<file path="config.mk">
export PLATFORM = asap7
export DESIGN_NAME = dmem_arbiter
export DESIGN_NICKNAME = d
export VERILOG_FILES = /design/src/rtl/dmem_arb_pkg.sv /design/src/rtl/dmem_rr_pick.sv /design/src/rtl/dmem_arbiter.sv
export SDC_FILE = /design/constraint.sdc
export NUM_CORES = 1
export LEC_CHECK = 0
export BUFFER_PORTS_ARGS = -buffer_cell BUFx2_ASAP7_75t_R
export CAP_MARGIN = 0
export CORE_ASPECT_RATIO = 2
export CORE_MARGIN = 1.5
export CORE_UTILIZATION = 45
export CORNER = BC
export DETAILED_ROUTE_END_ITERATION = 7
export PLACE_DENSITY_LB_ADDON = 0.12
export SETUP_SLACK_MARGIN = 5.0
export SLEW_MARGIN = 40
export SYNTH_ARGS = -nofsm -noshare
export SYNTH_HDL_FRONTEND = slang
export SYNTH_SLANG_ARGS = --single-unit
</file>
<file path="constraint.sdc">
# times in ps, capacitances in fF
create_clock -name CLK -period 240 [get_ports CLK]
set_input_delay 36 -clock CLK [delete_from_list [all_inputs] [get_ports CLK]]
set_output_delay 36 -clock CLK [all_outputs]
set_load 1 [all_outputs]
</file>
<file path="src/rtl/dmem_arb_pkg.sv">
// rtl/dmem_arb_pkg.sv - shared types and defaults for the data-memory arbiter
package dmem_arb_pkg;

  localparam int DEF_AW     = 10;
  localparam int DEF_DATA_W = 32;

  typedef enum logic [1:0] {
    IDLE   = 2'd0,
    ACCESS = 2'd1,
    RESP   = 2'd2
  } state_t;

  typedef enum logic {
    M0 = 1'b0,
    M1 = 1'b1
  } master_t;

endpackage

</file>
<file path="src/rtl/dmem_rr_pick.sv">
// rtl/dmem_rr_pick.sv - combinational two-way round-robin selector
module dmem_rr_pick
  import dmem_arb_pkg::*;
(
  input  logic [1:0] req,
  input  master_t    rr_ptr,
  output logic       valid,
  output master_t    winner
);

  always_comb begin
    valid  = |req;
    winner = M0;
    if (req == 2'b11) begin
      winner = rr_ptr;
    end else if (req[1]) begin
      winner = M1;
    end
  end

endmodule

</file>
<file path="src/rtl/dmem_arbiter.sv">
// rtl/dmem_arbiter.sv - round-robin arbiter sharing the data RAM between core (M0) and loader (M1)
module dmem_arbiter
  import dmem_arb_pkg::*;
#(
  parameter int DATA_W = DEF_DATA_W,
  parameter int AW     = DEF_AW
) (
  input  logic              CLK,
  input  logic              RESET,
  input  logic              m0_req,
  input  logic              m0_we,
  input  logic [31:0]       m0_addr,
  input  logic [DATA_W-1:0] m0_wdata,
  output logic              m0_ack,
  output logic              m0_err,
  output logic [DATA_W-1:0] m0_rdata,
  input  logic              m1_req,
  input  logic              m1_we,
  input  logic [AW-1:0]     m1_addr,
  input  logic [DATA_W-1:0] m1_wdata,
  output logic              m1_ack,
  output logic [DATA_W-1:0] m1_rdata,
  output logic              mem_en,
  output logic              mem_we,
  output logic [AW-1:0]     mem_addr,
  output logic [DATA_W-1:0] mem_wdata,
  input  logic [DATA_W-1:0] mem_rdata
);

  state_t        state, state_nxt;
  master_t       rr_ptr, win_id, pick_id;
  logic          pick_valid;
  logic          lat_we, lat_err;
  logic [AW-1:0] m0_word;
  logic          m0_misaligned;
  logic          unused_m0_addr_hi;

  // Core byte address folds onto the RAM: upper bits are dropped so it wraps.
  assign m0_word           = m0_addr[AW+1:2];
  assign m0_misaligned     = |m0_addr[1:0];
  assign unused_m0_addr_hi = ^m0_addr[31:AW+2];

  dmem_rr_pick u_pick (
    .req    ({m1_req, m0_req}),
    .rr_ptr (rr_ptr),
    .valid  (pick_valid),
    .winner (pick_id)
  );

  always_ff @(posedge CLK or posedge RESET) begin
    if (RESET) begin
      state <= IDLE;
    end else begin
      state <= state_nxt;
    end
  end

  always_comb begin
    state_nxt = state;
    case (state)
      IDLE:    if (pick_valid) state_nxt = ACCESS;
      ACCESS:  state_nxt = RESP;
      RESP:    state_nxt = IDLE;
      default: state_nxt = IDLE;
    endcase
  end

  // The mem_* registers double as the latched request; they are only loaded in IDLE.
  always_ff @(posedge CLK or posedge RESET) begin
    if (RESET) begin
      rr_ptr    <= M0;
      win_id    <= M0;
      lat_we    <= 1'b0;
      lat_err   <= 1'b0;
      mem_en    <= 1'b0;
      mem_we    <= 1'b0;
      mem_addr  <= '0;
      mem_wdata <= '0;
    end else begin
      case (state)
        IDLE: begin
          if (pick_valid) begin
            win_id <= pick_id;
            if (pick_id == M0) begin
              lat_we    <= m0_we;
              lat_err   <= m0_misaligned;
              mem_en    <= ~m0_misaligned;
              mem_we    <= m0_we & ~m0_misaligned;
              mem_addr  <= m0_word;
              mem_wdata <= m0_wdata;
            end else begin
              lat_we    <= m1_we;
              lat_err   <= 1'b0;
              mem_en    <= 1'b1;
              mem_we    <= m1_we;
              mem_addr  <= m1_addr;
              mem_wdata <= m1_wdata;
            end
          end
        end
        ACCESS: begin
          mem_en <= 1'b0;
          mem_we <= 1'b0;
        end
        RESP: begin
          rr_ptr <= (win_id == M0) ? M1 : M0;
        end
        default: ;
      endcase
    end
  end

  always_comb begin
    m0_ack   = 1'b0;
    m0_err   = 1'b0;
    m0_rdata = '0;
    m1_ack   = 1'b0;
    m1_rdata = '0;
    if (state == RESP) begin
      if (win_id == M0) begin
        m0_ack = 1'b1;
        m0_err = lat_err;
        if (!lat_we && !lat_err) m0_rdata = mem_rdata;
      end else begin
        m1_ack = 1'b1;
        if (!lat_we) m1_rdata = mem_rdata;
      end
    end
  end

endmodule

</file>
* Word-level counts from Yosys, hierarchy flattened
Index checks and enable logic that the tools add are counted.
Storage, ports and cells: logic and storage cells 50, input bits 144, output and inout bits 111, register bits 50
Cells by class: muxes and demuxes 26, equality and inequality tests 4, bitwise logic cells 2, reductions and logical operators 9
Operator list (count):
- $mux W32 | 7
- $mux W1 | 14
- $mux W10 | 1
- $eq A2 B2 Y1 const B | 2
- $pmux W1 S2 | 2
- $pmux W2 S2 | 1
- $reduce_and A2 Y1 | 2
- $reduce_or A2 Y1 | 2
- $eq A2 B1 Y1 const B | 1
- $logic_not A1 Y1 | 2
- $logic_not A2 Y1 | 1
- $mux W2 | 1
- $ne A2 B2 Y1 const B | 1
- $reduce_bool A2 Y1 | 1
- $and A1 B1 Y1 | 1
- $logic_and A1 B1 Y1 | 1
- $not A1 Y1 | 1

* Depth between registers and ports, before layout
Gate-level depths: netlist of the first run.
depth in word-level cells 6, gate-level depth with buffers 7, mapped depth without buffers 5

* Cells and area by module
From an unflattened synthesis of the first run, not the netlist that was laid out.
Unflattened totals: cell total of the unflattened synthesis 385, area total of the unflattened synthesis 47.093 µm²
By module, submodules not included:
- dmem_arbiter | cells an instance 382, sequential area each 18.954 µm², times used 1, area an instance 46.831 µm²
- dmem_rr_pick | cells an instance 3, sequential area each 0.000 µm², times used 1, area an instance 0.262 µm²

* Worst setup path before layout of the first run
Ideal clock, no wire load.
path kind register to output, start register state[1], end output port m0_rdata[10], path buffers 1, setup slack 62.6 ps, data required time 204.0 ps, stages on the path, launching flop included 5, arrival time 141.4 ps, path through DFFASRHQNx1 > INVx2 > AND5x1 > BUFx2 > AND2x2
Between the ends: longest elaborated chain between the ends 2
Ends and longest elaborated chain:
- start: declaration | line dmem_arbiter.sv:30 | state_t state, state_nxt;
- start signal: assignment | line dmem_arbiter.sv:54 | state <= state_nxt;
- $eq A2 B2 Y1 | line dmem_arbiter.sv:119 | if (state == RESP) begin
- $mux W32 | line dmem_arbiter.sv:119
- end: declaration | line dmem_arbiter.sv:16 | output logic [DATA_W-1:0] m0_rdata,
No other way between the ends.

* Final worst setup path of the first run
start register win_id, end output port m1_rdata[30]
Between the ends: longest elaborated chain between the ends 2
Ends and longest elaborated chain:
- start: declaration | line dmem_arbiter.sv:31 | master_t rr_ptr, win_id, pick_id;
- start signal: assignment | line dmem_arbiter.sv:83 | win_id <= pick_id;
- $mux W32 | line dmem_arbiter.sv:120 | if (win_id == M0) begin
- $mux W32 | line dmem_arbiter.sv:119
- end: declaration | line dmem_arbiter.sv:22 | output logic [DATA_W-1:0] m1_rdata,
No other way between the ends.

==> flow_summary.ini, run 1 <==
[outcome]
outcome = finished, final reports clean

[floorplanning]
rows = 56
die_h_microns = 18.2
dieArea_sq_um = 194
pin_count = 255
initial_core_util_pct = 45.8
die_w_microns = 10.6
core_sq_um = 114

[timing]
max_slew_margin_pct = 59.2
min_period_ps = 232
fin_crit_sh_pct = 96.6
hold_violations = 0
finalSetupViolCount = 0
fin_skew_ps = 2.20
drv_slew = 0
rsz0062_at_grt = yes
fin_ws_ps = 8.23
tns_ps = 0
worst_pin_slew_ps = 131
fmax_mhz = 4310

[place]
dp_hpwl_microns = 1180
port_buffers = 234
place_congestion = 0.549
dp_slack_ps = 36.3

[clocking]
cts_hold_buf = 0
cts_num_sinks = 50
h-tree-depth = 2
cts_buffers = 5
clock_path_buffers = 2
clk_latency_ps = 43
path_clk_slew_ps = 22
root_buffer = BUFx4
cts_tree = done

[routing]
drc = 0
routed_wl_microns = 1520
route.m4.wl_microns = 218
drt_iter0_markers = 132
m3_length_microns = 645
wl_m2_microns = 486
top_layer_used = M5
ant_nets = 0
wl_per_cell_microns = 1.94
routed_via_density = 6.01
vias = 4702
dr.pass1.iters = 2

[worst_setup_path]
arrival_ps = 196
path_class = reg -> out
cp.required_ps = 204
cp-end-kind = output port
cp_max_fo = 32
critPathLaunchType = flop

[grt]
globalRouteOverflowTotal = 0
track_usage_pct = 9.11
grt_pass1_wl_microns = 2270
grt_max_degree = 51
grt_pass1_vias = 4457

[logic_synthesis]
yosysUniqueCellTypes = 27
avgSynthCellArea_sq_um = 0.132
synth_top_area_share_pct = 36.2
ys_ff_latch = 50
netlist_area_sq_um = 52.3
ys_top_cells_by_area = DFFASRHQNx1 (36%), OA22x2 (12%), AND2x2 (11%)
ys_warn_count = 1
synth_common_cells = AND2x2 (68), DFFASRHQNx1 (50), INVx1 (49), OA21x2 (44), NAND2x1 (43)
async_flop_share_pct = 100
yosys.area.top_type = DFFASRHQNx1
syn-instance-count = 397
yosysMostFrequentCell = AND2x2
synth_ff_type = DFFASRHQNx1
ys_seq_area_share_pct = 36.2

[power_and_ir_drop]
power.density_nw_per_um2 = 25600
leakage_nw = 40.3
peakVddDrop_uv = 10100

[final_layout]
layout-drive-gt1-share_pct = 62.7
num_antenna_cells = 0
area_growth_pct = 42.5
fin_nets = 814

[job]
drv_cap = 0

[worst_hold_path]
hold_path_class = in -> reg
[metrics by stage]
step | power (mW) | area [sq um] | utilization, % | instances | hold slack (ps)
after global routing | 1.98 | 74.5 | 65.2 | 783 | 13.7
after CTS | 1.90 | 73.9 | 64.6 | 779 | 14.8
after floorplan | 1.45 | 54.4 | - | 446 | 47.3
after global placement | 1.68 | 72.6 | 63.5 | 769 | 47.3
final | 1.91 | 74.5 | 65.2 | 783 | 14.8
after detailed placement | 1.69 | 72.6 | 63.5 | 769 | 46.7
[final timing paths]
path / start / endpoint / slack [ps] / cells past startpoint
hold / removal: m0_wdata[31] / mem_wdata[31] / 15 / 3
setup reg to reg: state[0] / mem_wdata[29] / 33 / 7
min in group asynchronous: RESET / mem_wdata[26] / 19 / 3
hold reg to reg: mem_en / mem_en / 48 / 2
setup / recovery: win_id / m1_rdata[30] / 8 / 5
max in group asynchronous: RESET / mem_wdata[9] / 184 / 3
[timing repair]
item,in CTS,in global routing
pin swaps,0,0
setup endpoints to repair,64,62
gates resized for setup,4,8
cloned,0,2
hold endpoints to repair,0,0
setup buffers,2,2
[worst max-delay path, cell delays in order (launching register included)]
cell         delay, ps
DFFASRHQNx1         48
INVx1               15
AND4x1              26
BUFx6f              21
AND2x2              20
BUFx2               14
[where the power goes]
group	switching, mW	total, mW	internal [mW]	leakage (nW)
registers	0.0590	0.623	0.564	6.04
clock network	0.101	0.203	0.102	0.805
logic	0.529	1.08	0.551	33.5
[cell usage in the layout (no fill, tap or decap)]
cell type,count
DFFASRHQNx1,50
BUFx12,1
BUFx6f,8
INVx1,49
BUFx4,5
BUFx4f,1
AOI21x1,1
NOR2x2,1
AO21x1,3
OR2x2,1
OA21x2,44
AO221x1,1
AO31x2,1
NAND2x1,43
BUFx3,8
INVx2,3
OAI21x1,42
AND5x2,1
TIEHIx1,50
OR3x1,1
BUFx2,235
OA31x2,1
OA22x2,42
NOR2x1,4
AND2x2,68
AND4x1,1
AND3x1,4
BUFx8,1
AO22x1,1
[sequential cells by signal (all words and copies together) (netlist names)]
signal / cells
lat_err: 1
lat_we: 1
mem_addr: 10
mem_en: 1
mem_wdata: 32
mem_we: 1
rr_ptr: 1
state: 2
win_id: 1
[per-layer routing]
| layer | vias to the layer above | global-route usage (%) |
|---|---|---|
| M1 | 1792 | - |
| M2 | 2380 | 16.9 |
| M3 | 373 | 16.3 |
| M4 | 157 | 5.92 |
| M5 | 0 | 6.41 |
| M6 | 0 | 0 |
| M7 | - | 0 |
[layout make-up]
type / instances / area (sq um)
fill: 681 / 39.8
multi-input combinational: 260 / 27.7
timing repair buffer: 251 / 19.0
sequential: 50 / 19.0
tap: 112 / 3.27
inverter: 52 / 2.32
tie: 50 / 2.19
clock buffer: 8 / 0.991
[cell families (layout without fill, tap and decap cells)]
family	Yosys count	in the layout	synth area share [%]
DFF	50	50	36.2
AOI/OAI and AO/OA	136	136	31.8
and+or+nand+nor	124	124	20.9
buffers and inverters	86	311	11.0
other	1	50	0.0836
No activity file was read; power rests on OpenSTA's default activity.
==> inputs of run 2 (changes only) <==
- BUFFER_PORTS_ARGS: -buffer_cell BUFx2_ASAP7_75t_R -> -buffer_cell BUFx4_ASAP7_75t_R
- MAX_ROUTING_LAYER: default -> M5
==> run 2 against run 1 <==
Clock power shrank 19%. Final area up 11%. Combinational power is 16% higher. Critical path type unchanged. Critical endpoint is now m0_rdata[16].
==> flow_summary.ini, run 2 (synthesis results as in run 1) <==
[floorplanning]
rows = 56
die_h_microns = 18.2
die_w_microns = 10.6
dieArea_sq_um = 194
initial_core_util_pct = 45.8
core_sq_um = 114
pin_count = 255

[worst_setup_path]
cp-end-kind = output port
r2r_start = state[0]
crit_path_start = state[1]
cp_max_fo = 8
critPathLaunchType = flop
path_class = reg -> out
cp.required_ps = 204
arrival_ps = 201

[final_layout]
fin_cells = 783
layout_common_cells = BUFx4 (226), AND2x2 (52), DFFASRHQNx1 (50), TIEHIx1 (50), INVx1 (48)
area_growth_pct = 57.8
biggestRegsByFlops = mem_wdata (32), mem_addr (10), state (2)
final_common_cell = BUFx4
fin_nets = 814
largest_reg_flops = 32
regMostFlops = mem_wdata
layout-drive-gt1-share_pct = 62.9
num_antenna_cells = 0
fin_area_sq_um = 82.5
num-fill-cells = 614

[place]
place_congestion = 0.600
port_buffers = 234
dp_hpwl_microns = 1200
dp_cells = 766
dp_slack_ps = 31.3
placed_cell_area_sq_um = 79.3

[timing]
fin_ws_ps = 3.34
hold_violations = 0
drv_slew = 0
rsz0062_at_grt = yes
fin_hold_ws_ps = 21.2
fin_skew_ps = 2.47
finalSetupViolCount = 0
max_slew_margin_pct = 38.0
min_period_ps = 237
fin_crit_sh_pct = 98.6
fmax_mhz = 4230
worst_pin_slew_ps = 198

[grt]
globalRouteOverflowTotal = 0
grt_max_degree = 93
grt_pass1_vias = 4513
track_usage_pct = 12.5
grt_pass1_wl_microns = 2360

[routing]
dr.pass1.iters = 3
routed_via_density = 6.01
ant_nets = 0
drt_iter0_markers = 130
drc = 0
routed_wl_microns = 1580
vias = 4705
wl_per_cell_microns = 2.02

[power_and_ir_drop]
p_total_mw = 2.04
leakage_nw = 50.4
peakVddDrop_uv = 9900
power.density_nw_per_um2 = 24700

[clocking]
path_clk_slew_ps = 21
cts_num_sinks = 50
cts_tree = done
cts_buffers = 5
clock_path_buffers = 2
clk_latency_ps = 43
root_buffer = BUFx4
h-tree-depth = 2

[worst_hold_path]
hp-start = m0_addr[2]
hold_path_class = in -> reg

[outcome]
outcome = finished, final reports clean

[job]
drv_cap = 0
-- run 2: changes by cell type in the layout (fill, tap and decap cells not counted), moves of 12 or more --
cell,delta
BUFx2,-233
BUFx4,+221
AND2x2,-16
BUFx4f,+12
AND2x4,+16
-- run 2: final timing paths --
path                       depth (start not counted)            end  slack, ps
max in group asynchronous                          3  mem_wdata[15]        180
setup reg to reg                                   6    mem_addr[8]          9
setup / recovery                                   5   m0_rdata[16]          3
hold / removal                                     3    mem_addr[0]         21
hold reg to reg                                    2    mem_addr[4]         49
min in group asynchronous                          3    mem_addr[2]         28
-- run 2: area by class of cell --
cell class | instances | area, sq um | area share [%]
clock buffers | 7 | 0.656 | 0.795
clock inverters | 1 | 0.0729 | 0.0883
inverters | 52 | 2.33 | 2.83
multi-input cells | 260 | 28.7 | 34.8
flip-flops and latches | 50 | 19.0 | 23.0
well taps | 112 | 3.27 | 3.96
tie cells | 50 | 2.19 | 2.65
repair buffers | 251 | 26.4 | 32.0
-- run 2: stage by stage --
step / utilization, % / setup TNS (ps)
2_1_floorplan: - / 0
3_3_place_gp: 69.4 / 0
3_5_place_dp: 69.4 / 0
4_1_cts: 70.6 / 0
5_1_grt: 72.2 / -0.0510
6_report: 72.2 / 0
-- run 2: timing repair --
item                       in CTS  in global routing
pin swaps                       0                 16
hold buffers                    0                  0
gates cloned                    1                  3
setup endpoints to repair      64                 58
setup buffers                   4                  1
gates resized for setup         9                 40
-- run 2: layer usage --
| metal | GRT usage, % | routed length, microns | share of wire [%] |
|---|---|---|---|
| M7 | - | 0 | 0 |
| M6 | - | 0 | 0 |
| M5 | 6.39 | 169 | 11 |
| M4 | 5.36 | 184 | 12 |
| M3 | 16.9 | 689 | 44 |
| M2 | 19.1 | 535 | 34 |
-- run 2: worst max-delay path, cell delays in order, from the launching register on --
cell         delay [ps]
DFFASRHQNx1          49
INVx2                13
AND5x2               39
BUFx6f               19
AND2x2               16
BUFx4                17
-- run 2: report_power, final --
group / internal, mW / switching, mW
Combinational: 0.716 / 0.536
Sequential: 0.564 / 0.0606
Clock: 0.0632 / 0.100
==> inputs of run 3 (changes only) <==
- clock period: 240 -> 220 ps (I/O delays scaled with it)
==> run 3 against run 2 <==
The run now ends with negative setup slack unresolved. Hold slack worse by 2.3 ps. Clock power is 4% higher. Sequential share of layout area is 1.3 points lower. Sequential power is 8.8% higher. Via count is 2.9% higher. Clock skew is 0.30 ps lower. First-iteration DRC count is 8.5% lower. Largest cell class unchanged. Highest routed layer unchanged.
==> flow_summary.ini, run 3 (synthesis results as in run 1) <==
[routing]
dr.pass1.iters = 4
route.m4.wl_microns = 203
drt_iter0_markers = 119
vias = 4841
wl_m2_microns = 537
routed_wl_microns = 1680
drc = 0
ant_nets = 0
routed_via_density = 6.13
wl_per_cell_microns = 2.13
m3_length_microns = 755

[final_layout]
final_util_pct = 76.7
layout-drive-gt1-share_pct = 63.3
final_common_cell = BUFx4
layout_common_cells = BUFx4 (190), BUFx6f (61), DFFASRHQNx1 (50), TIEHIx1 (50)
num_antenna_cells = 0
largest_reg_flops = 32
area_growth_pct = 67.6
regMostFlops = mem_wdata
fin_nets = 822
biggestRegsByFlops = mem_wdata (32), mem_addr (10), state (2)

[worst_setup_path]
critPathLaunchType = flop
cp.required_ps = 187
arrival_ps = 194
r2r_start = state[1]
cp_max_fo = 8
rrSetupSlack_ps = -0.7
reg2regPathDepth = 7
cp-end-kind = output port
path_class = reg -> out
crit_path_start = win_id

[power_and_ir_drop]
leakage_nw = 58.6
power.switching_mw = 0.781
power_frac_seq_pct = 29.5
p_comb_share_pct = 63.2
peakVddDrop_uv = 11000
power.density_nw_per_um2 = 26300
clkPwrFrac_pct = 7.4
switching_share_pct = 33.9
intPower_mw = 1.53

[floorplanning]
die_w_microns = 10.6
initial_core_util_pct = 45.8
core_sq_um = 114
dieArea_sq_um = 194
die_h_microns = 18.2
rows = 56
pin_count = 255

[clocking]
cts_buffers = 5
cts_hold_buf = 0
cts_num_sinks = 50
clock_path_buffers = 2
h-tree-depth = 2
cts_tree = done
clk_latency_ps = 43
path_clk_slew_ps = 20
root_buffer = BUFx4

[timing]
hold_violations = 0
drv_slew = 0
max_slew_margin_pct = 56.9
rsz0062_at_grt = yes
worst_pin_slew_ps = 138
fin_skew_ps = 2.17
fin_ws_ps = -7.39
min_period_ps = 227
fmax_mhz = 4400
finalSetupViolCount = 67
fin_crit_sh_pct = 103
fin_hold_ws_ps = 18.9

[outcome]
violations = negative setup slack
outcome = finished with violations

[place]
dp_hpwl_microns = 1220
port_buffers = 234
place_congestion = 0.598

[worst_hold_path]
hp-start = m0_addr[3]
whs_path_depth = 3
hold_path_class = in -> reg

[grt]
grt_pass1_wl_microns = 2490
grt_pass1_vias = 4623
grt_max_degree = 52
track_usage_pct = 13.2
globalRouteOverflowTotal = 0

[job]
drv_cap = 0
-- run 3: cell count changes in the layout (fill, tap and decap cells not counted), sizes merged --
cell,before,now
BUF,258,266
INV,53,52
-- run 3: routing by layer --
| layer | global-route usage, % | vias to the layer above | part of all wire (%) |
|---|---|---|---|
| M1 | - | 1807 | - |
| M4 | 5.13 | 161 | 12 |
| M5 | 6.70 | 0 | 11 |
| M3 | 18.2 | 392 | 45 |
| M7 | - | - | 0 |
| M2 | 20.1 | 2481 | 32 |
| M6 | - | 0 | 0 |
-- run 3: worst paths after layout --
| path | to |
|---|---|
| worst max-delay path | m1_rdata[21] |
| min in group asynchronous | mem_wdata[29] |
| max in group asynchronous | mem_en |
| worst max register to register | mem_addr[4] |
| worst min register to register | mem_en |
| worst min-delay path | mem_addr[1] |
-- run 3: area by class of cell --
class	count	area, sq um
tie	50	2.19
multi-input combinational	260	30.6
inverter	52	2.32
tap	112	3.27
timing repair buffer	259	29.6
fill	516	26.7
sequential	50	19.0
clock buffer	7	0.656
-- run 3: critical path, stage by stage, from the launching register on --
cell and delay [ps]:
DFFASRHQNx1 49, INVx1 13, AND4x2 37, BUFx6f 19, AND2x2 15, BUFx4 17
-- run 3: power by group through the flow --
stage                     clock [mW]  sequential, mW  combinational (mW)
after floorplan                    0           0.689               0.893
after global placement             0           0.695                1.33
after detailed placement           0           0.698                1.34
after CTS                      0.174           0.679                1.43
after global routing           0.182           0.686                1.52
final                          0.170           0.680                1.46
-- run 3: metrics by stage --
step	setup slack, ps	power (mW)	cell area [sq um]	cells	TNS [ps]
finish	-7.39	2.31	87.6	790	-289
CTS	-5.45	2.29	86.3	787	-189
global route	-13.3	2.39	87.6	790	-670
floorplan	45.6	1.58	54.4	446	0
global placement	23.6	2.02	80.0	768	0
detailed placement	22.1	2.03	80.0	768	0
-- run 3: what timing repair did --
item / CTS / global route
pin swaps: 34 / 22
gates resized for setup: 135 / 33
endpoints found under the setup margin: 64 / 64
setup buffers: 7 / 2
cloned: 5 / 1
